[src/rtl/nasti_dma_sequencer_if.sv]
// Descriptor, mover and completion signals of the DMA sequencer.
// master: sequencer side; slave: descriptor source, mover and completion sink.
interface nasti_dma_sequencer_if #(
  parameter int ADDR_WIDTH = 64
);
  logic                  desc_valid;
  logic                  desc_ready;
  logic [ADDR_WIDTH-1:0] desc_src;
  logic [ADDR_WIDTH-1:0] desc_dest;
  logic [ADDR_WIDTH-1:0] desc_len;

  logic [ADDR_WIDTH-1:0] mover_src_addr;
  logic [ADDR_WIDTH-1:0] mover_dest_addr;
  logic [ADDR_WIDTH-1:0] mover_length;
  logic                  mover_en;
  logic                  mover_done;

  logic                  cmpl_valid;
  logic                  cmpl_ready;
  logic [7:0]            cmpl_tag;
  logic                  cmpl_err;

  modport master (
    input  desc_valid, desc_src, desc_dest, desc_len,
    output desc_ready,
    output mover_src_addr, mover_dest_addr, mover_length, mover_en,
    input  mover_done,
    output cmpl_valid, cmpl_tag, cmpl_err,
    input  cmpl_ready
  );

  modport slave (
    output desc_valid, desc_src, desc_dest, desc_len,
    input  desc_ready,
    input  mover_src_addr, mover_dest_addr, mover_length, mover_en,
    output mover_done,
    input  cmpl_valid, cmpl_tag, cmpl_err,
    output cmpl_ready
  );
endinterface

[src/rtl/nasti_dma_sequencer.sv]
// Descriptor FIFO + sequencer feeding nasti_data_mover, one completion per desc.
// Ports: aclk, areset (sync, high), bus (master modport), busy, pending.
module nasti_dma_sequencer #(
  parameter int ADDR_WIDTH = 64,
  parameter int DATA_WIDTH = 64,
  parameter int DEPTH      = 4
) (
  input  logic                   aclk,
  input  logic                   areset,
  nasti_dma_sequencer_if.master  bus,
  output logic                   busy,
  output logic [$clog2(DEPTH):0] pending
);

  localparam int PW = $clog2(DEPTH);
  localparam logic [ADDR_WIDTH-1:0] LEN_MASK =
    ADDR_WIDTH'(DATA_WIDTH / 8 - 1);
  localparam logic [PW:0] FULL = (PW+1)'(DEPTH);

  typedef enum logic [2:0] {
    IDLE,
    ISSUE,
    WAIT_START,
    WAIT_DONE,
    CMPL
  } state_t;

  logic [ADDR_WIDTH-1:0] mem_src  [DEPTH];
  logic [ADDR_WIDTH-1:0] mem_dest [DEPTH];
  logic [ADDR_WIDTH-1:0] mem_len  [DEPTH];
  logic [7:0]            mem_tag  [DEPTH];

  logic [PW-1:0] wr_ptr;
  logic [PW-1:0] rd_ptr;
  logic [PW:0]   count;
  logic [7:0]    tag_cnt;

  logic push;
  logic pop;
  logic h_ok;

  logic [ADDR_WIDTH-1:0] h_src;
  logic [ADDR_WIDTH-1:0] h_dest;
  logic [ADDR_WIDTH-1:0] h_len;
  logic [7:0]            h_tag;

  state_t state_q, state_d;

  logic [ADDR_WIDTH-1:0] src_q, src_d;
  logic [ADDR_WIDTH-1:0] dest_q, dest_d;
  logic [ADDR_WIDTH-1:0] len_q, len_d;
  logic                  en_q, en_d;
  logic                  cvalid_q, cvalid_d;
  logic [7:0]            tag_q, tag_d;
  logic                  err_q, err_d;

  assign bus.desc_ready = (count != FULL);
  assign push = bus.desc_valid && bus.desc_ready;
  assign pop  = (state_q == IDLE) && (count != '0);

  assign h_src  = mem_src[rd_ptr];
  assign h_dest = mem_dest[rd_ptr];
  assign h_len  = mem_len[rd_ptr];
  assign h_tag  = mem_tag[rd_ptr];
  assign h_ok   = (h_len != '0) && ((h_len & LEN_MASK) == '0);

  always_ff @(posedge aclk) begin
    if (push) begin
      mem_src[wr_ptr]  <= bus.desc_src;
      mem_dest[wr_ptr] <= bus.desc_dest;
      mem_len[wr_ptr]  <= bus.desc_len;
      mem_tag[wr_ptr]  <= tag_cnt;
    end
  end

  always_ff @(posedge aclk) begin
    if (areset) begin
      wr_ptr  <= '0;
      rd_ptr  <= '0;
      count   <= '0;
      tag_cnt <= '0;
    end else begin
      if (push) begin
        wr_ptr  <= wr_ptr + PW'(1);
        tag_cnt <= tag_cnt + 8'd1;
      end
      if (pop) begin
        rd_ptr <= rd_ptr + PW'(1);
      end
      unique case ({push, pop})
        2'b10:   count <= count + (PW+1)'(1);
        2'b01:   count <= count - (PW+1)'(1);
        default: count <= count;
      endcase
    end
  end

  always_comb begin
    state_d  = state_q;
    src_d    = src_q;
    dest_d   = dest_q;
    len_d    = len_q;
    en_d     = 1'b0;
    cvalid_d = cvalid_q;
    tag_d    = tag_q;
    err_d    = err_q;
    unique case (state_q)
      IDLE: begin
        if (pop) begin
          src_d  = h_src;
          dest_d = h_dest;
          len_d  = h_len;
          tag_d  = h_tag;
          if (h_ok) begin
            state_d = ISSUE;
            err_d   = 1'b0;
            // en is registered: decide it from done one cycle ahead
            en_d    = bus.mover_done;
          end else begin
            state_d  = CMPL;
            err_d    = 1'b1;
            cvalid_d = 1'b1;
          end
        end
      end
      ISSUE: begin
        if (en_q) begin
          state_d = WAIT_START;
        end else begin
          en_d = bus.mover_done;
        end
      end
      WAIT_START: begin
        if (!bus.mover_done) begin
          state_d = WAIT_DONE;
        end
      end
      WAIT_DONE: begin
        if (bus.mover_done) begin
          state_d  = CMPL;
          cvalid_d = 1'b1;
          err_d    = 1'b0;
        end
      end
      CMPL: begin
        if (bus.cmpl_ready) begin
          state_d  = IDLE;
          cvalid_d = 1'b0;
        end
      end
      default: begin
        state_d = IDLE;
      end
    endcase
  end

  always_ff @(posedge aclk) begin
    if (areset) begin
      state_q  <= IDLE;
      src_q    <= '0;
      dest_q   <= '0;
      len_q    <= '0;
      en_q     <= 1'b0;
      cvalid_q <= 1'b0;
      tag_q    <= '0;
      err_q    <= 1'b0;
    end else begin
      state_q  <= state_d;
      src_q    <= src_d;
      dest_q   <= dest_d;
      len_q    <= len_d;
      en_q     <= en_d;
      cvalid_q <= cvalid_d;
      tag_q    <= tag_d;
      err_q    <= err_d;
    end
  end

  assign bus.mover_src_addr  = src_q;
  assign bus.mover_dest_addr = dest_q;
  assign bus.mover_length    = len_q;
  assign bus.mover_en        = en_q;
  assign bus.cmpl_valid      = cvalid_q;
  assign bus.cmpl_tag        = tag_q;
  assign bus.cmpl_err        = err_q;

  assign busy    = (state_q != IDLE) || (count != '0);
  assign pending = count;

endmodule

[src/flat_wrapper.sv]
// flat-port wrapper written by rule: the top's interface ports become plain ports
module nasti_dma_sequencer_flat 
#(
  parameter int ADDR_WIDTH = 64,
  parameter int DATA_WIDTH = 64,
  parameter int DEPTH      = 4
)
  (aclk, areset, busy, pending, bus_desc_valid, bus_desc_src, bus_desc_dest, bus_desc_len, bus_desc_ready, bus_mover_src_addr, bus_mover_dest_addr, bus_mover_length, bus_mover_en, bus_mover_done, bus_cmpl_valid, bus_cmpl_tag, bus_cmpl_err, bus_cmpl_ready);
  nasti_dma_sequencer_if #(.ADDR_WIDTH(ADDR_WIDTH)) bus_i ();
  input  logic aclk;
  input  logic areset;
  output logic busy;
  output logic [$clog2(DEPTH):0] pending;
  input wire logic [$bits(bus_i.desc_valid)-1:0] bus_desc_valid;
  input wire logic [$bits(bus_i.desc_src)-1:0] bus_desc_src;
  input wire logic [$bits(bus_i.desc_dest)-1:0] bus_desc_dest;
  input wire logic [$bits(bus_i.desc_len)-1:0] bus_desc_len;
  output wire logic [$bits(bus_i.desc_ready)-1:0] bus_desc_ready;
  output wire logic [$bits(bus_i.mover_src_addr)-1:0] bus_mover_src_addr;
  output wire logic [$bits(bus_i.mover_dest_addr)-1:0] bus_mover_dest_addr;
  output wire logic [$bits(bus_i.mover_length)-1:0] bus_mover_length;
  output wire logic [$bits(bus_i.mover_en)-1:0] bus_mover_en;
  input wire logic [$bits(bus_i.mover_done)-1:0] bus_mover_done;
  output wire logic [$bits(bus_i.cmpl_valid)-1:0] bus_cmpl_valid;
  output wire logic [$bits(bus_i.cmpl_tag)-1:0] bus_cmpl_tag;
  output wire logic [$bits(bus_i.cmpl_err)-1:0] bus_cmpl_err;
  input wire logic [$bits(bus_i.cmpl_ready)-1:0] bus_cmpl_ready;
  assign bus_i.desc_valid = bus_desc_valid;
  assign bus_i.desc_src = bus_desc_src;
  assign bus_i.desc_dest = bus_desc_dest;
  assign bus_i.desc_len = bus_desc_len;
  assign bus_desc_ready = bus_i.desc_ready;
  assign bus_mover_src_addr = bus_i.mover_src_addr;
  assign bus_mover_dest_addr = bus_i.mover_dest_addr;
  assign bus_mover_length = bus_i.mover_length;
  assign bus_mover_en = bus_i.mover_en;
  assign bus_i.mover_done = bus_mover_done;
  assign bus_cmpl_valid = bus_i.cmpl_valid;
  assign bus_cmpl_tag = bus_i.cmpl_tag;
  assign bus_cmpl_err = bus_i.cmpl_err;
  assign bus_i.cmpl_ready = bus_cmpl_ready;
  nasti_dma_sequencer #(.ADDR_WIDTH(ADDR_WIDTH), .DATA_WIDTH(DATA_WIDTH), .DEPTH(DEPTH)) u_core (.aclk(aclk), .areset(areset), .bus(bus_i), .busy(busy), .pending(pending));
endmodule
[config.mk]
export PLATFORM = asap7
export DESIGN_NAME = nasti_dma_sequencer_flat
export DESIGN_NICKNAME = d
export VERILOG_FILES = /design/src/rtl/nasti_dma_sequencer_if.sv /design/src/rtl/nasti_dma_sequencer.sv /design/src/flat_wrapper.sv
export SDC_FILE = /design/constraint.sdc
export NUM_CORES = 1
export LEC_CHECK = 0
export BUFFER_PORTS_ARGS = -buffer_cell BUFx4_ASAP7_75t_R
export CAP_MARGIN = 25
export CORE_MARGIN = 0.75
export CORE_UTILIZATION = 35
export CORNER = BC
export DETAILED_ROUTE_END_ITERATION = 12
export GPL_ROUTABILITY_DRIVEN = 0
export PLACE_DENSITY = 0.65
export SYNTH_ARGS = -nofsm -noshare
export SYNTH_HDL_FRONTEND = slang
export SYNTH_SLANG_ARGS = --single-unit
[constraint.sdc]
# times in ps, capacitances in fF
create_clock -name aclk -period 250 [get_ports aclk]
set_clock_uncertainty 15 [all_clocks]
set_input_delay 12.5 -clock aclk [delete_from_list [all_inputs] [get_ports aclk]]
set_output_delay 12.5 -clock aclk [all_outputs]
set_load 0.5 [all_outputs]
# Word level (Yosys, flattened, before mapping)
# Memories as Yosys holds them, arrays and structs flattened. A register that Yosys moved wholly into a read port is not among the register bits.
# Index checks and enable logic that the tools add are counted.
[word_totals]
word_cells = 72
mem_bits_rw = 800
in_bits = 197
reg_bits = 85
mem_count = 4
output_inout_bits = 208
[classes]
n_reduce_logical = 16
eq_ne = 13
mux = 25
addsub = 5
[mem_list]
columns = ["name", "depth", "word_bits", "rd", "rd_ports_with_merged_regs", "wr", "line_no", "text"]
rows = [
  ["u_core.mem_dest", 4, 64, 1, 1, 1, "nasti_dma_sequencer.sv:29", "logic [ADDR_WIDTH-1:0] mem_dest [DEPTH];"],
  ["u_core.mem_len", 4, 64, 1, 1, 1, "nasti_dma_sequencer.sv:30", "logic [ADDR_WIDTH-1:0] mem_len [DEPTH];"],
  ["u_core.mem_src", 4, 64, 1, 1, 1, "nasti_dma_sequencer.sv:28", "logic [ADDR_WIDTH-1:0] mem_src [DEPTH];"],
  ["u_core.mem_tag", 4, 8, 1, 1, 1, "nasti_dma_sequencer.sv:31", "logic [7:0] mem_tag [DEPTH];"],
]
[ops]
columns = ["operator", "n"]
rows = [
  ["64-bit logical NOT", 1],
  ["64-bit nonzero test", 1],
  ["3-bit 2-to-1 mux", 6],
  ["3-bit one-hot mux with 5 select lines", 1],
  ["1-bit 2-to-1 mux", 12],
  ["5-bit AND reduction", 2],
  ["3-bit nonzero test", 3],
  ["8-bit by 1-bit adder with 8-bit output, second input constant", 1],
  ["2-bit inequality test, second input constant", 4],
  ["3-bit by 2-bit equality test with 1-bit output, second input constant", 2],
  ["3-bit one-hot mux with 2 select lines", 1],
  ["2-bit by 1-bit adder with 2-bit output, second input constant", 2],
  ["2-bit 2-to-1 mux", 2],
  ["2-bit by 1-bit inequality test with 1-bit output, second input constant", 2],
  ["1-bit one-hot mux with 2 select lines", 2],
  ["2-bit nonzero test", 2],
  ["3-bit by 1-bit adder with 3-bit output, second input constant", 1],
  ["3-bit by 1-bit equality test with 1-bit output, second input constant", 1],
  ["3-bit equality test, second input constant", 1],
  ["1-bit logical AND", 3],
  ["3-bit logical NOT", 1],
  ["3-bit inequality test, second input constant", 1],
  ["1-bit one-hot mux with 3 select lines", 1],
  ["3-bit AND reduction", 1],
  ["other kinds (5)", 5],
]

# Longest topological paths before layout
# Gate-level depths: netlist (run 1).
[depth]
word_depth = 5
mapped_depth = 11
depth_no_buf = 8

# Worst setup path after synthesis (run 1)
# No wires, ideal clock.
[synth_path]
kind = "register -> register"
from = "reg with a tool-made name"
to = "reg u_core.en_q (netlist: u_core.bus.mover_en)"
path_stages_with_launch = 12
slack_ps = -32.1
required_ps = 219.6
setup_ps = 15.4
period_less_slack_ps = 282.1
path_buffers = 4
t_arrival_ps = 251.8
path_cell_list = "DFFHQNx1 BUFx12f BUFx4f BUFx2 BUFx2 NAND2x1 OA211x2 INVx1 OA21x2 AND3x1 AO32x1 AND4x2"
[synth_lines]
columns = ["item", "line_no", "text"]
rows = [
  ["end signal: assignment", "nasti_dma_sequencer.sv:172", "en_q <= en_d;"],
  ["end: declaration", "nasti_dma_sequencer.sv:52", "logic en_q, en_d;"],
]

==> results of run 1 <==
[per-stage QoR]
stage,util [%],setup TNS (ps)
4_1_cts,45.4,-327
3_5_place_dp,38.8,-420
6_report,45.8,-400
3_3_place_gp,38.8,-400
5_1_grt,45.8,-524
2_1_floorplan,-,-140
[worst max-delay path by stage]
stage | start | end | slack, ps | cells past startpoint
2_1_floorplan | flip-flop | u_core.bus.mover_en | -29 | 10
3_3_place_gp | flip-flop | u_core.bus.mover_en | -68 | 10
3_5_place_dp | flip-flop | u_core.bus.mover_en | -70 | 10
4_1_cts | flip-flop | u_core.state_q[0] | -67 | 10
5_1_grt | flip-flop | u_core.state_q[0] | -73 | 10
6_report | flip-flop | u_core.state_q[0] | -70 | 10
[worst max-delay path, delay by kind of cell, from the launching register on]
kind / cells / cell delay [ps]
AO/OA/AOI/OAI: 2 / 43
flip-flops: 1 / 56
buffers and inverters: 2 / 40
AND/OR/NAND/NOR: 6 / 152
[cell usage after synthesis (7+ instances only)]
cell type	instances
OAI21x1	35
DFFHQNx1	1023
AO21x1	938
AND2x2	382
NOR2x1	458
BUFx2	377
OA211x2	372
OA21x2	186
BUFx3	9
NAND2x1	367
OR2x2	37
AOI21x1	19
AND3x1	114
OR3x1	108
INVx1	591
OR4x1	23
OR5x1	7
[power groups by stage]
stage	Sequential (µW)	Combinational, µW	Clock, µW
2_1_floorplan	11300	8310	0
3_3_place_gp	11400	10800	0
3_5_place_dp	11400	10900	0
4_1_cts	11200	11400	5800
5_1_grt	11300	12100	5980
6_report	11200	11600	5770
[cell type report]
cell class,instances,share of cell area (%)
clock buffers,80,3.40
clock inverters,17,0.315
inverters,592,3.13
multi-input cells,3061,34.5
flip-flops and latches,1023,36.0
well taps,393,1.38
repair buffers,2015,21.3
[flip-flops by register name, summed over array words and instances, names as in the netlist, 8 cells and up, named ones only]
signal                      count
u_core.mem_dest               256
u_core.mem_len                256
u_core.mem_tag                 32
u_core.bus.cmpl_tag             8
u_core.mem_src                256
u_core.bus.mover_dest_addr     64
u_core.bus.mover_src_addr      64
u_core.bus.mover_length        64
u_core.tag_cnt                  8
[per-layer routing]
metal / wire length (µm) / up-vias / track usage (%)
M7: 0 / - / 0
M6: 2 / 0 / 0
M5: 394 / 4 / 1.60
M4: 1390 / 387 / 1.58
M3: 8240 / 2417 / 20.8
M2: 6520 / 26899 / 23.2
M1: - / 19842 / -
[layout by cell type (no fill, tap or decap), types with 5 or more instances in the layout]
cell         n
OR3x1      104
BUFx4f      18
NOR2x1     455
OAI21x1     35
BUFx24      57
AOI21x1     19
BUFx2     1237
AND2x4       6
INVx5        5
BUFx6f     129
OR5x1        7
DFFHQNx1  1020
BUFx16f      7
OR2x2       36
INVx1      589
XNOR2x2      5
BUFx12f     13
OA211x2    372
AO21x1     938
AND3x1     109
BUFx4      409
OR4x1       23
NAND2x1    364
BUFx12       9
AND2x2     377
INVx3        6
AND3x4       5
OA21x2     186
BUFx3      216
[logic make-up (layout without fill, tap and decap cells)]
group / count (synthesis) / after routing / synth area share [%]
AO/OA/AOI/OAI: 1554 / 1554 / 23.7
XOR/XNOR: 8 / 8 / 0.201
buffers and inverters: 985 / 2704 / 8.70
flip-flops: 1023 / 1023 / 46.7
AND/OR/NAND/NOR: 1499 / 1499 / 20.6
[repair_timing]
item                                     CTS  global route
endpoints found under the setup margin    11           116
gates cloned                               1            10
endpoints found under the hold margin    800            46
pin swaps                                  2            15
resized for setup                         15            37
hold buffers                            1186            46
setup buffers                              1            17
==> impl_results.md, run 1 <==
* Via density at 6.90
* Max Cap Viol at 0
* Multi-input gate area at 286 µm²
* Htree depth at 2
* Port Buffers at 404
* ANT cells at 0
* Synth top area cells: DFFHQNx1 (47%), AO21x1 (13%), OA211x2 (6.8%), NOR2x1 (6.3%), AND2x2 (5.2%)
* Ys async rst share at 0%
* Total grt overflow at 0
* IO Pins at 405
* Hold-critical path endpoint: u_core.pending[1]
* Die height at 44.2 µm
* Worst setup SP type: flip-flop
* Fin. Hold Viols at 0
* Status: finished with violations
* Initial drt markers at 1001
* Syn avg cell area at 0.126 µm²
* CTS Buf Count at 53
* Yosys reg bits at 1023
* Endpoints failing setup at 16
* Pin count of the biggest net entering global routing at 60
* Tcrit/Tclk final at 128%
* CP endpoint kind: flip-flop
* CP max stage cell: DFFHQNx3
* Hold WS at around 5.4 ps
* CTS root buf: BUFx16f
* Post-route cell area at 829 µm²
* Antenna viol nets, final at 0
* All-Layer GR Usage at 9.76%
* Clk slew on worst S/H paths at 15 ps
* Switching Fraction at 29.6%
* Max transition margin at between 60% and 70%
* WL final at between 15000 and 20000 µm
* Area post-placement at 702 µm²
* Synth cell types at 30
* Gate power share at 40.7%
* Die Area at 1950 µm²
* Fraction of power consumed by sequential logic at 39.2%
* Post-Synthesis Cell Area at 638 µm²
* Slew at the pin with the worst max-slew slack at 105 ps
* Worst EP required at 304 ps
* Share of post-route cells with drive strength above 1 at 46.0%
* RSZ-0062 raised after global routing: true
* Static leakage at 0.560 µW
* Dpl hpwl at 11000 µm
* Final Max Tran Viols at 0
* Wire length of the first global-routing pass at 24700 µm
* F_max at 3130 MHz
* P&R area growth vs syn at 29.8%
* R2R cell count at 10
* Core area at 1810 µm²
* Syn_nets at 5266
* Initial core utilization at about a third
* Vias in the first global route at 45362
* Crit-path cells: BUFx6f, BUFx6f, NAND2x1, OA211x2, OR4x1, OR5x1, OR4x1, OR4x1, AND2x4, OA21x2
* Fillcell total at about 8300
* Sw Pwr at 8460 µW
* Final non-filler cell total at slightly above 7000
* Vias post-DR at a little under 50000
* DP Cell Count at 5823
* Total Nets Final at 6943
* DRC at 0
* P_int at ~20000 µW
* Drt wl/cell at 2.30 µm
* Synth top area share at between 40 and 50%
* Worst path max stage delay at around 56 ps
* Beginning of the worst hold path: bus_desc_valid
* Critical Path AT at 374 ps
* Final Power at between 20000 and 30000 µW
* Violated checks: setup timing
* Worst Hold Class: in2reg
* Critical path type: reg2reg
* DRT Pass-1 Iters at 6
* FF-to-FF End: u_core.state_q[0]
* Sequential cell area at 298 µm²
* Worst VDD drop at approximately 0.013 V
* Main synth FF type: DFFHQNx1
* Seq/Total Area, Yosys at 46.7%
* Cell mode on critical path: OR4x1
* Power share of the clock group at 20.2%
* Crit-path max FO at 9
* Max clock buf depth at 3
* PwrDens at 34500 nW/µm²
* Syn Inst Count at 5069
* Min-Delay Path Depth at 7
* CTS tree: done
* Final min period at 320 ps
* Die Wd at 44.2 µm
* Clock sink count at slightly above 1000
* Worst-skew pair later-pin latency at 80 ps
* Setup ws final at -69.9 ps
* Num rows at 157
* Yosys warns at 1
* Synth area leader: DFFHQNx1
* R2R Setup Slk at -70 ps
* Post-place setup slack at -70.0 ps
Note: power is estimated with default switching activity, not from simulation.
==> run 2, diff against run 1 <==
--- a/config.mk
+++ b/config.mk
@@ -12,7 +12,8 @@
 export CORNER = BC
 export DETAILED_ROUTE_END_ITERATION = 12
 export GPL_ROUTABILITY_DRIVEN = 0
-export PLACE_DENSITY = 0.65
+export PLACE_DENSITY = 0.63
+export SETUP_SLACK_MARGIN = 2.0
 export SYNTH_ARGS = -nofsm -noshare
 export SYNTH_HDL_FRONTEND = slang
 export SYNTH_SLANG_ARGS = --single-unit
==> constraint.sdc (replaced) <==
# times in ps, capacitances in fF
create_clock -name aclk -period 310 [get_ports aclk]
set_clock_uncertainty 15 [all_clocks]
set_input_delay 15.5 -clock aclk [delete_from_list [all_inputs] [get_ports aclk]]
set_output_delay 15.5 -clock aclk [all_outputs]
set_load 0.5 [all_outputs]
==> run 2 against run 1 <==
  * The run still ends with setup timing unresolved
  * Global-route usage hardly changed
  * Worst hold slack better by 1.3 ps
  * Largest cell class unchanged
  * Sequential cell count stayed put
  * Combinational power is 21% lower
  * First-iteration DRC count is 8.8% higher
  * Sequential share of layout area is 0.58 points higher
  * Setup slack better by 54 ps
  * Critical path depth is 1 lower
  * Clock power is 19% lower
  * Critical path type unchanged
  * Routed wire length is 0.31% lower
  * Fmax is 1.7% lower
==> impl_results.md, run 2 (same netlist as run 1, synthesis figures left out) <==
* Sw Pwr at 6770 µW (-20%)
* ANT cells at 0 (unchanged)
* CP endpoint kind: flip-flop
* Most common cell after layout, fill and taps aside: BUFx2
* Commonest cells after routing, fill and taps aside: BUFx2 (1351), DFFHQNx1 (1020), AO21x1 (938)
* Beginning of the worst hold path: bus_mover_done
* Static leakage at 0.542 µW (-3.2%)
* Power share of the clock group at 20.5% (+0.3 points)
* Fraction of power consumed by sequential logic at 39.5% (+0.3 points)
* DRC at 0 (unchanged)
* Sequential cell area at 298 µm² (unchanged)
* Wire length on M4 at 1450 µm (+4.5%)
* Final Max Tran Viols at 0 (unchanged)
* CTS tree: done
* Layout Utilization at 45.1% (-0.72 points)
* Multi-input gate area at 285 µm² (-0.26%)
* Gate power share at 40.0% (-0.7 points)
* P_int at 16100 µW (-20%)
* Total Nets Final at 6878 (-0.94%)
* Total grt overflow at 0 (unchanged)
* Drt wl/cell at 2.32 µm (+0.60%)
* PwrDens at 28000 nW/µm² (-19%)
* Port Buffers at 404 (unchanged)
* Worst-skew pair later-pin latency at 80 ps (about the same)
* Worst setup SP type: flip-flop
* RSZ-0062 raised after global routing: true
* Crit-path max FO at 35 (+26)
* Max Cap Viol at 0 (unchanged)
* Worst EP required at 366 ps (+62 ps)
* Critical Path AT at 382 ps (+8 ps)
* Tcrit/Tclk final at 105% (-23 points)
* Critical path type: reg2reg
* Slew at the pin with the worst max-slew slack at 129 ps (+23.3 ps)
* Core area at 1810 µm² (unchanged)
* DRT Pass-1 Iters at 4 (-2)
* Hold WS at 6.68 ps (+1.29 ps)
* Regs by FF count: u_core.mem_dest: 256 flops, u_core.mem_len: 256 flops, u_core.mem_src: 256 flops
* Htree depth at 2 (unchanged)
* IO Pins at 405 (unchanged)
* WL M3 at 7940 µm (-3.6%)
* Share of post-route cells with drive strength above 1 at 45.4% (-0.61 points)
* P&R area growth vs syn at 27.8%
* Wire length of the first global-routing pass at 24500 µm (-0.96%)
* Max transition margin at 59.8% (-7.3 points)
* Final min period at 325 ps (+5.57 ps)
* Area post-placement at 682 µm² (-2.8%)
* Initial core utilization at 35.3% (unchanged)
* WL final at 16500 µm (-0.31%)
* Pin count of the biggest net entering global routing at 62 (+3.3%)
* F_max at 3070 MHz (-1.7%)
* Post-route cell area at 816 µm² (-1.6%)
* CP max stage cell: DFFHQNx1
* Num rows at 157 (unchanged)
* Initial drt markers at 1089 (+8.8%)
* Die Wd at 44.2 µm (unchanged)
* Clock sink count at 1023 (unchanged)
* Worst path max stage delay at 49 ps (-7 ps)
* Status: finished with violations
* Final Power at 22800 µW (-20%)
* Fillcell total at 8641 (+3.6%)
* Fin. Hold Viols at 0 (unchanged)
* Switching Fraction at 29.7% (about the same)
* Violated checks: setup timing
* All-Layer GR Usage at 9.78% (+0.017 points)
* Via density at 6.93 (+0.39%)
* CTS Buf Count at 53 (unchanged)
* CTS root buf: BUFx16f
* Antenna viol nets, final at 0 (unchanged)
* Routed M2 length at 6730 µm (+3.3%)
* Vias post-DR at 49292 (-0.52%)
* Endpoints failing setup at 5 (-11)
* Crit-path cells: INVx2, BUFx6f, OA211x2, OR4x1, OR5x1, OR5x1, OR4x1, AND2x4, OA21x2
* Clk slew on worst S/H paths at 15 ps (about the same)
* Max clock buf depth at 3 (unchanged)
* Vias in the first global route at 44257 (-2.4%)
* Worst VDD drop at 0.0117 V (-7.2%)
* R2R Setup Slk at -15 ps (+54 ps)
* Die height at 44.2 µm (unchanged)
* Setup ws final at -15.4 ps (+54.4 ps)
* Die Area at 1950 µm² (unchanged)
* Worst Hold Class: in2reg
* Dpl hpwl at 10500 µm (-5.1%)
[run 2: power groups by stage]
stage               Clock, µW  Combinational (µW)  Sequential [µW]
detailed placement          0                8380             9200
global route             4850                9560             9100
finish                   4670                9140             9030
CTS                      4710                9010             9040
global placement            0                8340             9200
floorplan                   0                6690             9090
[run 2: what timing repair did]
item	4_1_cts	5_1_grt
resized for setup	18	16
pin swaps	2	6
setup buffers	3	11
hold buffers	1155	191
endpoints found under the setup margin	5	5
cloned	5	2
endpoints found under the hold margin	794	154
[run 2: path summary, 6_finish.rpt]
kind,end,cells past startpoint
worst max register to register,u_core.state_q[0],9
worst min-delay path,u_core.bus.mover_en,7
worst max-delay path,u_core.state_q[0],9
worst min register to register,u_core.mem_tag[3][2],1
[run 2: area by class of cell]
class	count	share of cell area [%]
Sequential cell	1023	36.6
Multi-Input combinational cell	3061	34.9
Timing Repair Buffer	1950	20.1
Clock buffer	81	3.51
Inverter	592	3.18
Tap cell	393	1.41
Clock inverter	16	0.299
[run 2: metrics by stage]
stage               cells  worst slack, ps  TNS [ps]
global placement     5652            -6.68     -30.8
global route         7116            -7.37     -33.1
finish               7116            -15.4     -70.2
floorplan            5069             27.9         0
detailed placement   5652            -7.99     -36.6
CTS                  6912             2.00         0
[run 2: per-layer routing]
layer / track usage (%) / share of wire [%] / vias up
M1: - / - / 19712
M5: 1.69 / 2.2 / 0
M7: 0 / 0 / -
M2: 24.1 / 41 / 26611
M4: 1.77 / 8.8 / 348
M3: 19.9 / 48 / 2621
M6: 0 / 0 / 0
[run 2: critical path, delay by kind of cell, from the launching register on]
family                 cells  cell delay [ps]
buffers and inverters      2               29
flip-flops                 1               49
AND/OR/NAND/NOR            5              138
AO/OA/AOI/OAI              2               65
==> run 3, diff against run 2 <==
--- a/config.mk
+++ b/config.mk
@@ -14,6 +14,7 @@
 export GPL_ROUTABILITY_DRIVEN = 0
 export PLACE_DENSITY = 0.63
 export SETUP_SLACK_MARGIN = 2.0
+export SKIP_CTS_REPAIR_TIMING = 1
 export SYNTH_ARGS = -nofsm -noshare
 export SYNTH_HDL_FRONTEND = slang
 export SYNTH_SLANG_ARGS = --single-unit
==> run 3 against run 2 <==
  * The flow finishes with violations (hold timing, setup timing)
  * Clock power is essentially flat
  * Sequential cell count is the same
  * Clock-buffer cell count is the same
  * Largest cell class unchanged
  * Largest power group is now sequential cells
==> impl_results.md, run 3 (same netlist as run 1, synthesis figures left out) <==
* Max transition margin at 60.6% (+0.87 points)
* Fin. Hold Viols at 19 (+19)
* DRC at 0 (unchanged)
* Critical path type: reg2reg
* Static leakage at 0.528 µW (-2.6%)
* Initial drt markers at 986 (-9.5%)
* Dpl hpwl at 10500 µm (unchanged)
* Total Nets Final at 6671 (-3.0%)
* Most common cell after layout, fill and taps aside: BUFx2
* Num rows at 157 (unchanged)
* Max Cap Viol at 0 (unchanged)
* All-Layer GR Usage at 9.21% (-0.57 points)
* Fillcell total at 8614 (-0.31%)
* Hold WS at -40.7 ps (-47.4 ps)
* Post-place setup slack at -7.99 ps (unchanged)
* Die Area at 1950 µm² (unchanged)
* Final min period at 325 ps (-0.740 ps)
* Clk slew on worst S/H paths at 15 ps (about the same)
* Routed M2 length at 6660 µm (-1.1%)
* PwrDens at 28400 nW/µm² (+1.3%)
* RSZ-0062 raised after global routing: true
* Endpoints failing setup at 5 (unchanged)
* Antenna viol nets, final at 0 (unchanged)
* CTS root buf: BUFx16f
* Vias post-DR at 48219 (-2.2%)
* F_max at 3080 MHz (+0.23%)
* Final Max Tran Viols at 0 (unchanged)
* Setup ws final at -14.7 ps (+0.740 ps)
* WL M3 at 7820 µm (-1.5%)
* Max clock buf depth at 3 (unchanged)
* CTS tree: done
* Port Buffers at 404 (unchanged)
* Critical Path AT at 381 ps (about the same)
* Die height at 44.2 µm (unchanged)
* Status: finished with violations
* Post-route cell area at 799 µm² (-2.0%)
* Worst setup SP type: flip-flop
* Vias in the first global route at 38121 (-14%)
* Pin count of the biggest net entering global routing at 62 (unchanged)
* DRT Pass-1 Iters at 4 (unchanged)
* Total grt overflow at 0 (unchanged)
* Initial core utilization at 35.3% (unchanged)
* Worst Hold Class: in2reg
* Commonest cells after routing, fill and taps aside: BUFx2 (1159), DFFHQNx1 (1020), AO21x1 (938)
* WL final at 16200 µm (-1.6%)
* Slew at the pin with the worst max-slew slack at 126 ps (-2.79 ps)
* Tcrit/Tclk final at 105% (-0.24 points)
* Crit-path max FO at 35 (unchanged)
* Clock sink count at 1023 (unchanged)
* IO Pins at 405 (unchanged)
* P&R area growth vs syn at 25.2%
* Core area at 1810 µm² (unchanged)
* CP endpoint kind: flip-flop
* ANT cells at 0 (unchanged)
* R2R cell count at 9 (unchanged)
* Drt wl/cell at 2.35 µm (+1.4%)
* Wire length of the first global-routing pass at 22600 µm (-7.6%)
* Worst-skew pair later-pin latency at 79 ps (about the same)
* CTS Buf Count at 53 (unchanged)
* Htree depth at 2 (unchanged)
* Die Wd at 44.2 µm (unchanged)
* FF-to-FF End: u_core.bus.mover_en
* Share of post-route cells with drive strength above 1 at 43.6% (-1.7 points)
* Worst EP required at 367 ps (about the same)
* Wire length on M4 at 1410 µm (-3.2%)
* R2R Setup Slk at -15 ps (about the same)
* Highest routed metal layer: M5
* Area post-placement at 682 µm² (unchanged)
* Regs by FF count: u_core.mem_dest: 256 flops, u_core.mem_len: 256 flops, u_core.mem_src: 256 flops
* Via density at 6.98 (+0.75%)
* Violated checks: hold timing, setup timing
* Critical Path Sink: u_core.bus.mover_en
* Worst VDD drop at 0.0113 V (-3.3%)
[run 3: worst max-delay path: stages, from the launching register on]
cell and delay (ps):
DFFHQNx1 49, INVx2 11, BUFx6f 17, OA211x2 46, OR4x1 27, OR5x1 34, OR5x1 33, OR4x1 33
AO32x1 24, AND4x2 14
[run 3: final cells by class]
class | count | area, µm² | share of cell area [%]
repair buffers | 1743 | 147 | 18.4
clock buffers | 81 | 28.6 | 3.58
clock inverters | 16 | 2.43 | 0.305
inverters | 592 | 26.0 | 3.25
multi-input cells | 3061 | 285 | 35.7
well taps | 393 | 11.5 | 1.43
flip-flops and latches | 1023 | 298 | 37.4
[run 3: how the worst min path moves through the flow]
stage,end,depth (start not counted),from,slack (ps)
finish,u_core.bus.cmpl_valid,4,bus_cmpl_ready,-41
global route,u_core.bus.cmpl_valid,4,bus_cmpl_ready,-47
CTS,u_core.mem_src[2][54],2,bus_desc_src[54],-76
detailed placement,u_core.bus.mover_en,2,bus_mover_done,23
global placement,u_core.bus.mover_en,2,bus_mover_done,22
floorplan,u_core.bus.mover_en,1,bus_mover_done,0.7
[run 3: per-layer routing]
layer | vias to the layer above | track usage, %
M1 | 19298 | -
M2 | 26125 | 23.0
M5 | 0 | 1.95
M7 | - | 0
M3 | 2468 | 17.9
M4 | 328 | 2.20
M6 | 0 | 0
[run 3: report_power, final]
| group | switching, µW | total [µW] | leakage, µW | internal, µW |
|---|---|---|---|---|
| Combinational | 3910 | 8970 | 0.336 | 5060 |
| Sequential | 947 | 9030 | 0.161 | 8080 |
| Clock | 1870 | 4670 | 0.0308 | 2800 |
[run 3: per-stage QoR]
step | std cells | setup TNS [ps] | total power (µW) | hold WS, ps | utilization [%]
CTS | 5749 | -6.26 | 22200 | -76.1 | 39.5
global placement | 5652 | -30.8 | 17500 | 22.5 | 37.7
detailed placement | 5652 | -36.6 | 17600 | 22.5 | 37.7
finish | 6909 | -64.1 | 22700 | -40.7 | 44.2
global route | 6909 | -40.4 | 23300 | -47.2 | 44.2
floorplan | 5069 | 0 | 15800 | 0.742 | -
